## src/rtl/gpio_cfg_regbank_pkg.sv

```systemverilog
// Shared definitions for the GPIO configuration register bank.
// Holds the default GPIO field positions, register geometry, the register
// word type, the well-known config register addresses and a small width helper.
package gpio_cfg_regbank_pkg;

  // GPIO write-bus field layout
  localparam int DEF_GPIO_W   = 25;
  localparam int DEF_WCLK_BIT = 24;
  localparam int DEF_ADDR_LSB = 0;
  localparam int DEF_ADDR_W   = 16;
  localparam int DEF_DATA_LSB = 16;
  localparam int DEF_DATA_W   = 8;

  // Register geometry
  localparam int DEF_BYTES      = 2;
  localparam int REG_W          = DEF_BYTES * DEF_DATA_W;
  localparam int DEF_NUM_REGS   = 32;
  localparam int DEF_NUM_STATUS = 8;

  // Indirect table access
  localparam int DEF_TBL_ADDR_REG   = 12;
  localparam int DEF_TBL_DATA_REG   = 13;
  localparam int DEF_TBL_DEPTH_LOG2 = 12;

  typedef logic [REG_W-1:0] cfg_word_t;

  // Index width for n entries, never narrower than one bit.
  function automatic int clog2_min1(input int n);
    return (n <= 2) ? 1 : $clog2(n);
  endfunction

endpackage

```

## src/rtl/gpio_cfg_regbank_wclk_sync.sv

```systemverilog
// gpio_wclk_sync: brings the asynchronous GPIO write bus into the clk domain.
// The whole bus passes through two sync flops; a third flop on the w_clk bit
// gives rising-edge detection. The detected event and the address/data fields
// (taken from the second sync stage) are registered once more on the way out.
// Ports:
//   clk, rst  - system clock, synchronous active-high reset
//   gpio_in   - raw GPIO bus
//   wr_ev     - one-cycle write event
//   wr_addr   - address field captured with the event
//   wr_data   - data byte captured with the event
module gpio_wclk_sync #(
  parameter int GPIO_W   = 25,
  parameter int WCLK_BIT = 24,
  parameter int ADDR_LSB = 0,
  parameter int ADDR_W   = 16,
  parameter int DATA_LSB = 16,
  parameter int DATA_W   = 8
) (
  input  logic              clk,
  input  logic              rst,
  input  logic [GPIO_W-1:0] gpio_in,
  output logic              wr_ev,
  output logic [ADDR_W-1:0] wr_addr,
  output logic [DATA_W-1:0] wr_data
);

  // w_clk resets high in every stage so a strobe held high across reset
  // release is not seen as a rising edge.
  localparam logic [GPIO_W-1:0] SYNC_RST = GPIO_W'(1) << WCLK_BIT;

  logic [GPIO_W-1:0] sync1;
  logic [GPIO_W-1:0] sync2;
  logic              wclk_d3;

  // NOTE: clocked state uses non-blocking assignments so every flop samples
  // the pre-edge value of its source, which is what makes this a shift chain.
  always_ff @(posedge clk) begin
    if (rst) begin
      sync1   <= SYNC_RST;
      sync2   <= SYNC_RST;
      wclk_d3 <= 1'b1;
      wr_ev   <= 1'b0;
      wr_addr <= '0;
      wr_data <= '0;
    end else begin
      sync1   <= gpio_in;
      sync2   <= sync1;
      wclk_d3 <= sync2[WCLK_BIT];
      // Registered edge detect: aligns the event with its address/data and
      // places register updates three edges after w_clk is first sampled.
      wr_ev   <= sync2[WCLK_BIT] & ~wclk_d3;
      wr_addr <= sync2[ADDR_LSB +: ADDR_W];
      wr_data <= sync2[DATA_LSB +: DATA_W];
    end
  end

endmodule

```

## src/rtl/gpio_cfg_regbank.sv

```systemverilog
// gpio_cfg_regbank: configuration register bank behind the PS GPIO write bus.
// Byte writes shift into multi-byte config registers MSB-first, trigger
// addresses emit one-cycle pulses, an addr/data register pair streams words
// into an external table with pointer auto-increment, and a registered
// readback mux serves config and status words.
// Ports:
//   clk, rst    - system clock, synchronous active-high reset
//   gpio_in     - raw GPIO write bus (w_clk strobe, address, data byte)
//   cfg_regs    - flattened config registers, reg i at [i*REG_W +: REG_W]
//   trig_pulse  - one-cycle pulse per write to a trigger address
//   tbl_wr      - table write strobe
//   tbl_addr    - table write address (tracks the pointer register)
//   tbl_data    - table write data
//   status_in   - read-only status words
//   rd_addr     - readback address
//   rd_data     - readback data, one cycle after rd_addr
module gpio_cfg_regbank
  import gpio_cfg_regbank_pkg::*;
#(
  parameter int GPIO_W         = DEF_GPIO_W,
  parameter int WCLK_BIT       = DEF_WCLK_BIT,
  parameter int ADDR_LSB       = DEF_ADDR_LSB,
  parameter int ADDR_W         = DEF_ADDR_W,
  parameter int DATA_LSB       = DEF_DATA_LSB,
  parameter int DATA_W         = DEF_DATA_W,
  parameter int BYTES          = DEF_BYTES,
  parameter int NUM_REGS       = DEF_NUM_REGS,
  parameter int NUM_STATUS     = DEF_NUM_STATUS,
  parameter logic [NUM_REGS-1:0] TRIG_MASK = '0,
  parameter int TBL_ADDR_REG   = DEF_TBL_ADDR_REG,
  parameter int TBL_DATA_REG   = DEF_TBL_DATA_REG,
  parameter int TBL_DEPTH_LOG2 = DEF_TBL_DEPTH_LOG2,
  localparam int RW            = BYTES * DATA_W
) (
  input  logic                       clk,
  input  logic                       rst,
  input  logic [GPIO_W-1:0]          gpio_in,
  output logic [NUM_REGS*RW-1:0]     cfg_regs,
  output logic [NUM_REGS-1:0]        trig_pulse,
  output logic                       tbl_wr,
  output logic [TBL_DEPTH_LOG2-1:0]  tbl_addr,
  output logic [RW-1:0]              tbl_data,
  input  logic [NUM_STATUS*RW-1:0]   status_in,
  input  logic [ADDR_W-1:0]          rd_addr,
  output logic [RW-1:0]              rd_data
);

  localparam int IDX_W  = clog2_min1(NUM_REGS);
  localparam int SIDX_W = clog2_min1(NUM_STATUS);
  localparam int CNT_W  = clog2_min1(BYTES);

  // ---------------------------------------------------------------------------
  // Write bus synchroniser
  // ---------------------------------------------------------------------------
  logic              wr_ev;
  logic [ADDR_W-1:0] wr_addr;
  logic [DATA_W-1:0] wr_data;

  gpio_wclk_sync #(
    .GPIO_W   (GPIO_W),
    .WCLK_BIT (WCLK_BIT),
    .ADDR_LSB (ADDR_LSB),
    .ADDR_W   (ADDR_W),
    .DATA_LSB (DATA_LSB),
    .DATA_W   (DATA_W)
  ) u_sync (
    .clk     (clk),
    .rst     (rst),
    .gpio_in (gpio_in),
    .wr_ev   (wr_ev),
    .wr_addr (wr_addr),
    .wr_data (wr_data)
  );

  // ---------------------------------------------------------------------------
  // Write decode
  // ---------------------------------------------------------------------------
  logic             wr_hit;
  logic [IDX_W-1:0] wr_idx;
  logic             hit_tbl_addr;
  logic             hit_tbl_data;

  // NOTE: every combinational output gets a value on every path (here by
  // plain full assignment), so no latch can be inferred.
  always_comb begin
    wr_hit       = wr_ev && (32'(wr_addr) < NUM_REGS);
    wr_idx       = wr_addr[IDX_W-1:0];
    hit_tbl_addr = wr_hit && (32'(wr_idx) == TBL_ADDR_REG);
    hit_tbl_data = wr_hit && (32'(wr_idx) == TBL_DATA_REG);
  end

  // ---------------------------------------------------------------------------
  // Config registers
  // ---------------------------------------------------------------------------
  logic [RW-1:0] cfg_mem [NUM_REGS];

  // NOTE: cfg_mem is a bank of flops feeding live outputs, not a RAM, so it
  // is reset like any other register.
  always_ff @(posedge clk) begin
    if (rst) begin
      for (int i = 0; i < NUM_REGS; i++) cfg_mem[i] <= '0;
    end else begin
      // Pointer write-back the cycle after a table write; a host write in the
      // same cycle is placed second so it takes precedence.
      if (tbl_wr)
        cfg_mem[TBL_ADDR_REG][TBL_DEPTH_LOG2-1:0] <= tbl_addr + TBL_DEPTH_LOG2'(1);
      // Shift the new byte in at the LSB; the oldest byte falls off the top.
      if (wr_hit)
        cfg_mem[wr_idx] <= RW'({cfg_mem[wr_idx], wr_data});
    end
  end

  for (genvar g = 0; g < NUM_REGS; g++) begin : g_flat
    assign cfg_regs[g*RW +: RW] = cfg_mem[g];
  end

  // ---------------------------------------------------------------------------
  // Trigger pulses: recomputed every cycle, so they can never stretch.
  // ---------------------------------------------------------------------------
  always_ff @(posedge clk) begin
    if (rst) trig_pulse <= '0;
    else     trig_pulse <= wr_hit ? (TRIG_MASK & (NUM_REGS'(1) << wr_idx)) : '0;
  end

  // ---------------------------------------------------------------------------
  // Table sequencer
  // ---------------------------------------------------------------------------
  logic [CNT_W-1:0] byte_cnt;
  logic             tbl_pend;   // word completed this cycle, issue next cycle

  always_ff @(posedge clk) begin
    if (rst) begin
      byte_cnt <= '0;
      tbl_pend <= 1'b0;
    end else begin
      tbl_pend <= 1'b0;
      if (hit_tbl_addr) begin
        byte_cnt <= '0;
      end else if (hit_tbl_data) begin
        if (byte_cnt == CNT_W'(BYTES - 1)) begin
          byte_cnt <= '0;
          tbl_pend <= 1'b1;
        end else begin
          byte_cnt <= byte_cnt + CNT_W'(1);
        end
      end
    end
  end

  always_ff @(posedge clk) begin
    if (rst) begin
      tbl_wr   <= 1'b0;
      tbl_addr <= '0;
      tbl_data <= '0;
    end else begin
      tbl_wr   <= tbl_pend;
      tbl_addr <= cfg_mem[TBL_ADDR_REG][TBL_DEPTH_LOG2-1:0];
      if (tbl_pend) tbl_data <= cfg_mem[TBL_DATA_REG];
    end
  end

  // ---------------------------------------------------------------------------
  // Readback mux: samples cfg_mem before any same-edge write lands.
  // ---------------------------------------------------------------------------
  logic [SIDX_W-1:0] s_idx;

  always_comb begin
    s_idx = SIDX_W'(32'(rd_addr) - NUM_REGS);
  end

  always_ff @(posedge clk) begin
    if (rst) begin
      rd_data <= '0;
    end else if (32'(rd_addr) < NUM_REGS) begin
      rd_data <= cfg_mem[rd_addr[IDX_W-1:0]];
    end else if (32'(rd_addr) < NUM_REGS + NUM_STATUS) begin
      rd_data <= status_in[int'(s_idx)*RW +: RW];
    end else begin
      rd_data <= '0;
    end
  end

endmodule

```

## config.mk

```make
export PLATFORM = ihp-sg13g2
export DESIGN_NAME = gpio_cfg_regbank
export DESIGN_NICKNAME = d
export VERILOG_FILES = /design/src/rtl/gpio_cfg_regbank_pkg.sv /design/src/rtl/gpio_cfg_regbank_wclk_sync.sv /design/src/rtl/gpio_cfg_regbank.sv
export SDC_FILE = /design/constraint.sdc
export NUM_CORES = 1
export LEC_CHECK = 0
export BUFFER_PORTS_ARGS = -buffer_cell sg13g2_buf_4
export CAP_MARGIN = 30
export CORE_MARGIN = 35
export CORE_UTILIZATION = 36
export DETAILED_ROUTE_END_ITERATION = 7
export GPL_ROUTABILITY_DRIVEN = 1
export PLACE_DENSITY_LB_ADDON = 0.2
export SLEW_MARGIN = 20
export SYNTH_ARGS = -nofsm -noshare
export SYNTH_HDL_FRONTEND = slang
export SYNTH_SLANG_ARGS = --single-unit
```

## constraint.sdc

```tcl
create_clock -name clk -period 2.9 [get_ports clk]
set_input_delay 0 -clock clk [delete_from_list [all_inputs] [get_ports clk]]
set_output_delay 0 -clock clk [all_outputs]
set_load 0.005 [all_outputs]
```

==> impl_metrics.yaml, run 1 <==
status:
  status: "complete, but fails checks"
  violations: "max-fanout violations"
drt:
  overall_via_count_from_detail_route: 29300
  drt-vias-per-instance: 6.118
  drt_pre_antenna_iters: 4
  ant_nets: 0
  totalWireLength_um: 222600
  drt_drc_violations_left: 0
  dr_iter_0_viols: 1958
  wire_per_inst_um: 46.46
timing:
  relative_slew_slack_pct: 74.33
  fin_tns_setup_ns: 0
  tightest_slew_ns: 0.6438
  drv_fanout: 2
  highest_clock_rate_mhz: 396.4
  timing_hold_violations_final: 0
  setup_viol: 0
  final_period_minus_worst_setup_slack_ns: 2.522
  finClkSkew_ns: 0.01727
  final_max_slew_viol_count: 0
  layout_worst_path_cycle_share_pct: 86.98
  grt_setup_unrepaired: "no"
global_routing:
  first_global_vias: 29140
  grt_antenna_before_repair: 0
  track_usage_pct: 12.02
  maximum_number_of_pins_on_one_net_before_global_route_repair: 17
  grt_pass1_wl_um: 293800
  overflow: 0
yosys:
  largest_family_of_logic_cells_by_synthesized_area: "simple AND/OR/NAND/NOR gates"
  syn_inst: 3230
  synth_area_leader_cell: "sg13g2_dfrbpq_1"
  post_synthesis_compound_gate_area_fraction_pct: 10.47
  synthTopCellsByArea: "sg13g2_dfrbpq_1 51%, sg13g2_mux4_1 11%, sg13g2_o21ai_1 8.1%"
  post_synth.cell_area_avg_um2: 18.77
  yosys_warnings: 1
  synthTopCellsByCount: "635 x sg13g2_dfrbpq_1, 553 x sg13g2_nand2_1, 538 x sg13g2_o21ai_1"
  postSynth.topFlopCell: "sg13g2_dfrbpq_1"
  synth.distinct_cells: 37
  netlist_area_um2: 60620
  yosys_reg_bits: 635
  synthSimpleGateAreaFrac_pct: 16.22
  synthMuxAreaShare_pct: 14.16
  synth_xor_xnor_area_share_pct: 0.2155
  register_area_share_after_synthesis_pct: 51.32
  synth_most_common_cell: "sg13g2_dfrbpq_1"
  yosys.area.top_type_share_pct: 51.32
cells_and_area:
  final_design_area_no_fill_um2: 80110
  layout.core_utilization_pct: 48.32
  multi_input_gate_area_in_the_final_layout_um2: 24890
  final-seq-area_um2: 31110
  layout.nets: 4961
  final.fill_count: 9429
  drive_gt1_share_pct: 18.25
  area_growth_syn_to_fin_pct: 32.16
  final_non_filler_cells: 4790
critical_path:
  critical_path.endpoint_type: "flop"
  rr_worst_depth: 10
  worst-endpoint-arrival_ns: 2.74
  required_time_worst_endpoint_ns: 3.12
  worst_r2r_startpoint: "u_sync.wr_addr[0]"
  criticalPathCategory: "flop to flop"
  cp-startpoint: "u_sync.wr_addr[0]"
  ff2ff_setup_slack_ns: 0.38
  timing.critical_path.to: "cfg_mem[17][9]"
  crit_fanout: 8
  r2r-end: "cfg_mem[17][9]"
  critical_path.startpoint_type: "flop"
power_and_ir_drop:
  power.net_switching_mw: 3.257
  p_sw_share_pct: 15.81
  pwr-share-seq_pct: 58.0
  power.ir.vdd_worst_uv: 9953
  power.share.combinational_pct: 5.0
  powerDensity_nw_per_um2: 257.2
  internal_power_mw: 17.34
  finalPower_mw: 20.60
  p_leak_nw: 5910
  clock_power_share_pct: 37.0
clock_network:
  ctsHtreeMaxLevel: 4
  cts_tree: "built"
  clkSlewWorstSetupHoldPaths_ns: 0.03
  clk_latency_ns: 0.35
  tritoncts_buffer_count: 97
  clock-sinks: 635
  clock_buffer_depth: 3
  clk_root_buffer_cell: "sg13g2_buf_16"
  cts.repair_timing.setup_buffer_count: 0
die:
  floorplan.die_area_um2: 230700
  core.rowCount: 107
  top_level_ports: 760
  floorplan.tapcells: 0
  core_area_um2: 165800
  initial_utilization_pct: 36.56
  die-width_um: 480.3
  die_h_um: 480.3
flow_run:
  max_cap_violations: 0
placed_design:
  gp_congestion: 0.6203
  detailed_place_hpwl_um: 187900
  placed_cells: 4647
  portBuffers: 727
  postPlaceCellArea_um2: 74940
min_path:
  classification_of_the_worst_slack_hold_path: "input port to flop"
[power by group through the flow]
stage	Clock [mW]	Combinational [mW]	Sequential, mW
2_1_floorplan	0	0.643	12.0
3_3_place_gp	0	0.964	12.0
3_5_place_dp	0	0.964	12.0
4_1_cts	7.66	1.01	11.9
5_1_grt	7.97	1.10	11.9
6_report	7.63	1.03	11.9
[sequential cells by signal, summed over array words and instances (netlist names), 8 cells and up]
name / count
u_sync.sync2: 25
u_sync.sync1: 25
tbl_data: 16
tbl_addr: 12
u_sync.wr_data: 8
u_sync.wr_addr: 16
rd_data: 16
cfg_mem: 512
[worst min-delay path by stage]
stage,startpoint,end,slack (ns),depth (start not counted)
3_5_place_dp,gpio_in[14],u_sync.sync1[14],0.16,2
6_report,rst,rd_data[10],0.08,3
5_1_grt,status_in[15],rd_data[15],0.03,5
3_3_place_gp,gpio_in[14],u_sync.sync1[14],0.16,2
2_1_floorplan,gpio_in[0],u_sync.sync1[0],0.09,1
4_1_cts,status_in[15],rd_data[15],0.002,5
[layout by cell type (no fill, tap or decap), types with 3 or more instances in the layout]
master,n
sg13g2_nor3_1,10
sg13g2_buf_2,21
sg13g2_nand3_1,326
sg13g2_xnor2_1,5
sg13g2_nor2_1,60
sg13g2_nand2_1,553
sg13g2_dfrbpq_1,635
sg13g2_a221oi_1,12
sg13g2_and2_1,19
sg13g2_nand2_2,11
sg13g2_dlygate4sd3_1,44
sg13g2_nand4_1,17
sg13g2_buf_4,733
sg13g2_mux4_1,182
sg13g2_nand2b_1,41
sg13g2_tielo,32
sg13g2_a21oi_1,48
sg13g2_a21o_1,10
sg13g2_xor2_1,4
sg13g2_buf_16,98
sg13g2_o21ai_1,538
sg13g2_mux2_1,91
sg13g2_buf_1,422
sg13g2_and4_1,9
sg13g2_nor4_1,11
sg13g2_or2_1,13
sg13g2_a22oi_1,67
sg13g2_nor2b_1,101
sg13g2_tiehi,635
sg13g2_buf_8,3
sg13g2_nor4_2,4
sg13g2_inv_1,25
[worst max-delay path, stage by stage, from the launching register on]
cell,delay [ns]
sg13g2_dfrbpq_1,0.40
sg13g2_buf_2,0.25
sg13g2_buf_2,0.21
sg13g2_mux2_1,0.21
sg13g2_nand3_1,0.07
sg13g2_nand4_1,0.12
sg13g2_nor4_1,0.44
sg13g2_buf_2,0.27
sg13g2_buf_1,0.13
sg13g2_buf_1,0.20
sg13g2_o21ai_1,0.10
[through the flow]
step | setup WS [ns] | hold slack (ns)
2_1_floorplan | 1.367 | 0.09013
3_3_place_gp | 0.2780 | 0.1562
3_5_place_dp | 0.2824 | 0.1558
4_1_cts | 0.2809 | 0.001966
5_1_grt | 0.09777 | 0.02518
6_report | 0.3775 | 0.07564
[metal layers]
| metal | global-route usage, % | vias up | wire length (um) |
|---|---|---|---|
| Metal1 | - | 14470 | - |
| Metal5 | 0.01464 | - | 194 |
| Metal4 | 0.02505 | 12 | 5981 |
| Metal2 | 27.77 | 14080 | 110200 |
| Metal3 | 20.84 | 747 | 106200 |
[logic make-up after synthesis]
| kind of cell | after synthesis |
|---|---|
| buf+inv | 452 |
| other cells | 2 |
| xor+xnor | 9 |
| simple gates | 1184 |
| compound gates | 675 |
| mux | 273 |
| flops | 635 |
[cell type report]
type,instances,share of cell area (%)
tie cells,667,6.043
clock buffers,98,5.549
multi-input cells,2141,31.07
flip-flops and latches,635,38.83
repair buffers,1223,18.33
diodes,1,0.006795
inverters,25,0.1699
[what timing repair did]
action,in CTS,in global routing
gates resized for setup,0,0
setup endpoints to repair,0,0
hold endpoints to repair,40,0
hold buffers,44,0
Power figures use the tool's default switching activity.
==> inputs of run 2 (changes only) <==
clock period = 2.8 ns   (was 2.9 ns; I/O delays follow)
==> impl_metrics.yaml, run 2 (synthesis gave the netlist of run 1 again) <==
die:
  die_h_um: 480.3
  top_level_ports: 760
  floorplan.tapcells: 0
  initial_utilization_pct: 36.56
  core_area_um2: 165800
  core.rowCount: 107
  floorplan.die_area_um2: 230700
  die-width_um: 480.3
timing:
  final_max_slew_viol_count: 0
  final_period_minus_worst_setup_slack_ns: 2.361
  tightest_slew_ns: 0.5219
  grt_setup_unrepaired: "no"
  highest_clock_rate_mhz: 423.6
  finClkSkew_ns: 0.01482
  drv_fanout: 1
  layout_worst_path_cycle_share_pct: 84.31
  fin_ws_ns: 0.4394
  timing_hold_violations_final: 0
  setup_viol: 0
  fin_tns_setup_ns: 0
  relative_slew_slack_pct: 79.19
critical_path:
  critical_path.max_stage_delay_ns: 0.40
  crit_path_leading_delay_family: "buffers and inverters"
  critical_path.endpoint_type: "flop"
  slowest_cell_on_crit_path: "sg13g2_nor4_1"
  crit_fanout: 8
  most_used_cell_along_the_critical_path: "sg13g2_buf_1"
  worst-endpoint-arrival_ns: 2.57
  cp-startpoint: "u_sync.wr_addr[0]"
  critical_path.startpoint_type: "flop"
  worst_r2r_startpoint: "u_sync.wr_addr[0]"
  required_time_worst_endpoint_ns: 3.01
  worst-path-buf-inv: 5
  crit_path_cell_trace: "buf_8, buf_1, mux2_1, nand3_1, nand4_1, nor4_1, buf_8, buf_1, buf_1, o21ai_1"
  criticalPathCategory: "flop to flop"
clock_network:
  clock_buffer_depth: 3
  cells_resized_by_post_cts_repair: 0
  cts_tree: "built"
  tritoncts_buffer_count: 97
  clk_root_buffer_cell: "sg13g2_buf_16"
  ctsHtreeMaxLevel: 4
  clk_latency_ns: 0.35
  clkSlewWorstSetupHoldPaths_ns: 0.03
  clock-sinks: 635
global_routing:
  track_usage_pct: 12.04
  overflow: 0
  maximum_number_of_pins_on_one_net_before_global_route_repair: 17
  grt_pass1_wl_um: 294400
  first_global_vias: 29420
  grt_antenna_before_repair: 1
power_and_ir_drop:
  finalPower_mw: 21.38
  p_leak_nw: 5901
  powerDensity_nw_per_um2: 267.1
  power.ir.vdd_worst_uv: 11990
drt:
  drt_drc_violations_left: 0
  drt-vias-per-instance: 6.121
  drt_pre_antenna_iters: 5
  overall_via_count_from_detail_route: 29330
  ant_nets: 0
  dr_iter_0_viols: 2108
  wire_per_inst_um: 46.44
  totalWireLength_um: 222500
placed_design:
  portBuffers: 727
  detailed_place_hpwl_um: 187500
  placed_cells: 4661
  pre_cts_slack_ns: 0.3803
  gp_congestion: 0.6219
cells_and_area:
  layout.nets: 4963
  max_flop_register: "cfg_mem"
  biggestRegsByFlops: "cfg_mem x512, u_sync.sync1 x25, u_sync.sync2 x25"
  area_growth_syn_to_fin_pct: 32.04
  final.fill_count: 9512
  number_of_antenna_diodes: 0
  most_common_cell_after_layout_fill_and_taps_aside: "sg13g2_buf_4"
  final_non_filler_cells: 4791
  multi_input_gate_area_in_the_final_layout_um2: 24890
  final-seq-area_um2: 31110
  drive_gt1_share_pct: 18.26
  largest_reg_flops: 512
  mostFrequentLayoutCells: "729 x sg13g2_buf_4, 635 x sg13g2_dfrbpq_1, 635 x sg13g2_tiehi, 553 x sg13g2_nand2_1, 538 x sg13g2_o21ai_1"
min_path:
  classification_of_the_worst_slack_hold_path: "input port to flop"
  holdCritStartpoint: "status_in[13]"
status:
  violations: "max-fanout violations"
  status: "complete, but fails checks"
flow_run:
  max_cap_violations: 0
## run 2: changes by cell type in the layout (fill, tap and decap cells not counted), sizes merged
cell | before | now
buf | 1277 | 1291
antennanp | 1 | 0
dlygate4sd3 | 44 | 32
## run 2: final timing paths
path                                   endpoint  slack [ns]  cells after the start
worst max-delay path            cfg_mem[21][10]        0.44                     10
worst min-delay path                rd_data[13]        0.09                      5
worst max register to register  cfg_mem[21][10]        0.44                     10
worst min register to register     u_sync.wr_ev        0.23                      1
## run 2: cell type report
| cell class | instances | share of cell area [%] |
|---|---|---|
| flip-flops and latches | 635 | 38.87 |
| multi-input cells | 2141 | 31.10 |
| repair buffers | 1225 | 18.26 |
| tie cells | 667 | 6.048 |
| clock buffers | 98 | 5.554 |
| inverters | 25 | 0.1700 |
## run 2: per-layer routing
metal   GRT usage (%)  routed length [um]  part of all wire, %  up-vias
Metal5        0.08053                 523                 0.24        -
Metal3          20.78              105900                   48      743
Metal1              -                   -                    -    14470
Metal2          27.71              110100                   49    14100
Metal4         0.1789                5926                  2.7       16
## run 2: power breakdown
part	switching [mW]	total (mW)	internal, mW
Combinational	0.536	1.06	0.520
Sequential	0.0287	12.4	12.3
Clock	2.86	7.95	5.08
Total	3.42	21.4	17.9
## run 2: timing repair
item	CTS	global route
hold endpoints to repair	30	0
hold buffers	32	0
setup buffers	0	0
## run 2: tightest hold or removal path: cells and delay by family
family          cells  cell delay [ns]
compound gates      2             0.10
mux                 1             0.17
simple gates        1             0.07
buf+inv             1             0.06
## run 2: metrics by stage
stage / hold WS [ns] / cell area, um^2 / util (%)
detailed placement: 0.1554 / 75070 / 45.28
finish: 0.08756 / 80040 / 48.27
floorplan: 0.09013 / 65440 / -
CTS: 0.00002928 / 80040 / 48.27
global route: 0.01758 / 80040 / 48.27
global placement: 0.1559 / 75070 / 45.28
==> inputs of run 3 (changes only) <==
ABC_AREA = 1   (was default)
clock period = 2 ns   (was 2.8 ns; I/O delays follow)
==> impl_metrics.yaml, run 3 <==
timing:
  drv_fanout: 1
  relative_slew_slack_pct: 83.17
  fin_tns_setup_ns: 0
  fin_ws_ns: 0.05907
  grt_setup_unrepaired: "yes"
  finClkSkew_ns: 0.04023
  final_period_minus_worst_setup_slack_ns: 1.941
  final_max_slew_viol_count: 0
  tightest_slew_ns: 0.4220
  setup_viol: 0
  highest_clock_rate_mhz: 515.2
  layout_worst_path_cycle_share_pct: 97.05
  timing_hold_violations_final: 0
yosys:
  synthTopCellsByCount: "783 x sg13g2_o21ai_1, 709 x sg13g2_nand2_1, 635 x sg13g2_dfrbpq_1"
  synthTopCellsByArea: "sg13g2_dfrbpq_1 51%, sg13g2_o21ai_1 12%, sg13g2_nand2_1 8.4%"
  syn_inst: 4095
  synth.distinct_cells: 34
  yosys_warnings: 1
  post_synth.cell_area_avg_um2: 14.92
  yosys.area.top_type_share_pct: 50.93
  netlist_area_um2: 61090
  yosys_reg_bits: 635
  synth_most_common_cell: "sg13g2_o21ai_1"
  postSynth.topFlopCell: "sg13g2_dfrbpq_1"
  synth_area_leader_cell: "sg13g2_dfrbpq_1"
  register_area_share_after_synthesis_pct: 50.93
min_path:
  whs_path_depth: 5
  holdCritStartpoint: "status_in[127]"
  classification_of_the_worst_slack_hold_path: "input port to flop"
  min_to: "rd_data[15]"
die:
  die-width_um: 481.9
  core.rowCount: 108
  top_level_ports: 760
  core_area_um2: 168100
  floorplan.die_area_um2: 232300
  die_h_um: 481.9
  initial_utilization_pct: 36.34
  floorplan.tapcells: 0
cells_and_area:
  drive_gt1_share_pct: 19.08
  number_of_antenna_diodes: 0
  biggestRegsByFlops: "cfg_mem x512, u_sync.sync1 x25, u_sync.sync2 x25"
  area_growth_syn_to_fin_pct: 33.24
  most_common_cell_after_layout_fill_and_taps_aside: "sg13g2_o21ai_1"
  max_flop_register: "cfg_mem"
  final_non_filler_cells: 5749
  mostFrequentLayoutCells: "783 x sg13g2_o21ai_1, 743 x sg13g2_buf_4, 707 x sg13g2_nand2_1, 635 x sg13g2_dfrbpq_1, 635 x sg13g2_tiehi"
  layout.core_utilization_pct: 48.41
  largest_reg_flops: 512
  layout.nets: 5921
critical_path:
  crit_fanout: 7
  worst-endpoint-arrival_ns: 2.16
  r2r-end: "cfg_mem[30][9]"
  critical_path.endpoint_type: "flop"
  ff2ff_setup_slack_ns: 0.10
  criticalPathCategory: "input port to flop"
  critical_path.startpoint_type: "input port"
  worst_r2r_startpoint: "u_sync.wr_addr[1]"
  rr_worst_depth: 14
  required_time_worst_endpoint_ns: 2.22
drt:
  drt_drc_violations_left: 0
  wire_per_inst_um: 41.25
  ant_nets: 0
  dr_iter_0_viols: 2960
  drt-vias-per-instance: 5.949
  drt_pre_antenna_iters: 5
  totalWireLength_um: 237100
  overall_via_count_from_detail_route: 34200
global_routing:
  grt_pass1_wl_um: 314100
  grt_antenna_before_repair: 0
  first_global_vias: 33370
  maximum_number_of_pins_on_one_net_before_global_route_repair: 17
  track_usage_pct: 12.69
  overflow: 0
placed_design:
  portBuffers: 727
  placed_cells: 5605
  gp_congestion: 0.5915
  detailed_place_hpwl_um: 200300
  pre_cts_slack_ns: -0.06012
clock_network:
  clock-sinks: 635
  ctsHtreeMaxLevel: 4
  clk_root_buffer_cell: "sg13g2_buf_16"
  tritoncts_buffer_count: 97
  clk_latency_ns: 0.37
  clkSlewWorstSetupHoldPaths_ns: 0.03
  clock_buffer_depth: 3
  cts_tree: "built"
power_and_ir_drop:
  power.share.combinational_pct: 5.2
  internal_power_mw: 24.92
  finalPower_mw: 29.94
  p_leak_nw: 5909
  p_sw_share_pct: 16.76
  power.net_switching_mw: 5.016
  clock_power_share_pct: 37.1
  pwr-share-seq_pct: 57.7
  power.ir.vdd_worst_uv: 18620
  powerDensity_nw_per_um2: 367.8
flow_run:
  max_cap_violations: 0
status:
  status: "complete, but fails checks"
  violations: "max-fanout violations"
## run 3: metrics by stage
| step | area, um^2 | hold WS, ns |
|---|---|---|
| after floorplan | 65920 | 0.09013 |
| after global placement | 76170 | 0.1549 |
| after detailed placement | 76170 | 0.1540 |
| after CTS | 81350 | 0.004123 |
| after global routing | 81400 | 0.01924 |
| final | 81400 | 0.07690 |
## run 3: cell type report
class / instances / area (um^2)
fillers: 10040 / 86730
flip-flops and latches: 635 / 31110
multi-input cells: 2581 / 22480
repair buffers: 1267 / 15660
tie cells: 667 / 4841
clock buffers: 98 / 4445
inverters: 501 / 2865
## run 3: worst max-delay path, stage by stage
cell                  delay, ns
sg13g2_buf_4               0.10
sg13g2_inv_1               0.09
sg13g2_buf_4               0.18
sg13g2_buf_2               0.16
sg13g2_buf_1               0.15
sg13g2_a21oi_1             0.10
sg13g2_o21ai_1             0.05
sg13g2_dlygate4sd3_1       0.38
sg13g2_nand3_1             0.06
sg13g2_dlygate4sd3_1       0.40
sg13g2_nand3_1             0.04
sg13g2_dlygate4sd3_1       0.37
sg13g2_a21oi_1             0.06
## run 3: layer usage
metal | vias up | wire (um) | GRT usage (%)
Metal4 | 61 | 14750 | 0.7851
Metal2 | 16020 | 108900 | 28.42
Metal3 | 1551 | 113000 | 22.09
Metal1 | 16570 | - | -
Metal5 | - | 547 | 0.03356
## run 3: worst max path at each step
stage / startpoint / to / slack (ns)
global route: u_sync.wr_addr[1] / cfg_mem[8][12] / -0.008
floorplan: u_sync.wr_addr[0] / cfg_mem[10][12] / 0.76
global placement: u_sync.wr_addr[1] / cfg_mem[31][9] / -0.05
detailed placement: u_sync.wr_addr[1] / cfg_mem[30][9] / -0.06
finish: rd_addr[2] / rd_data[10] / 0.06
CTS: rd_addr[0] / rd_data[10] / 0.03
## run 3: repair_timing
item / in CTS / in global routing
hold buffers: 45 / 0
setup endpoints to repair: 21 / 69
pin swaps: 1 / 2
hold endpoints to repair: 40 / 0
setup buffers: 0 / 2
resized for setup: 2 / 13
## run 3: cells by family after synthesis
family | Yosys count | share of synthesized area, %
AND/OR/NAND/NOR | 1312 | 17.45
buffers and inverters | 877 | 12.28
other | 2 | 0.02376
AO/OA/AOI/OAI | 1266 | 19.25
flip-flops | 635 | 50.93
XOR/XNOR | 3 | 0.07129
## run 3: power by group through the flow
| stage | clock, mW | sequential, mW | combinational, mW |
|---|---|---|---|
| global placement | 0 | 17.4 | 1.43 |
| floorplan | 0 | 17.4 | 0.899 |
| finish | 11.1 | 17.3 | 1.55 |
| CTS | 11.1 | 17.3 | 1.50 |
| global route | 11.6 | 17.3 | 1.69 |
| detailed placement | 0 | 17.4 | 1.44 |
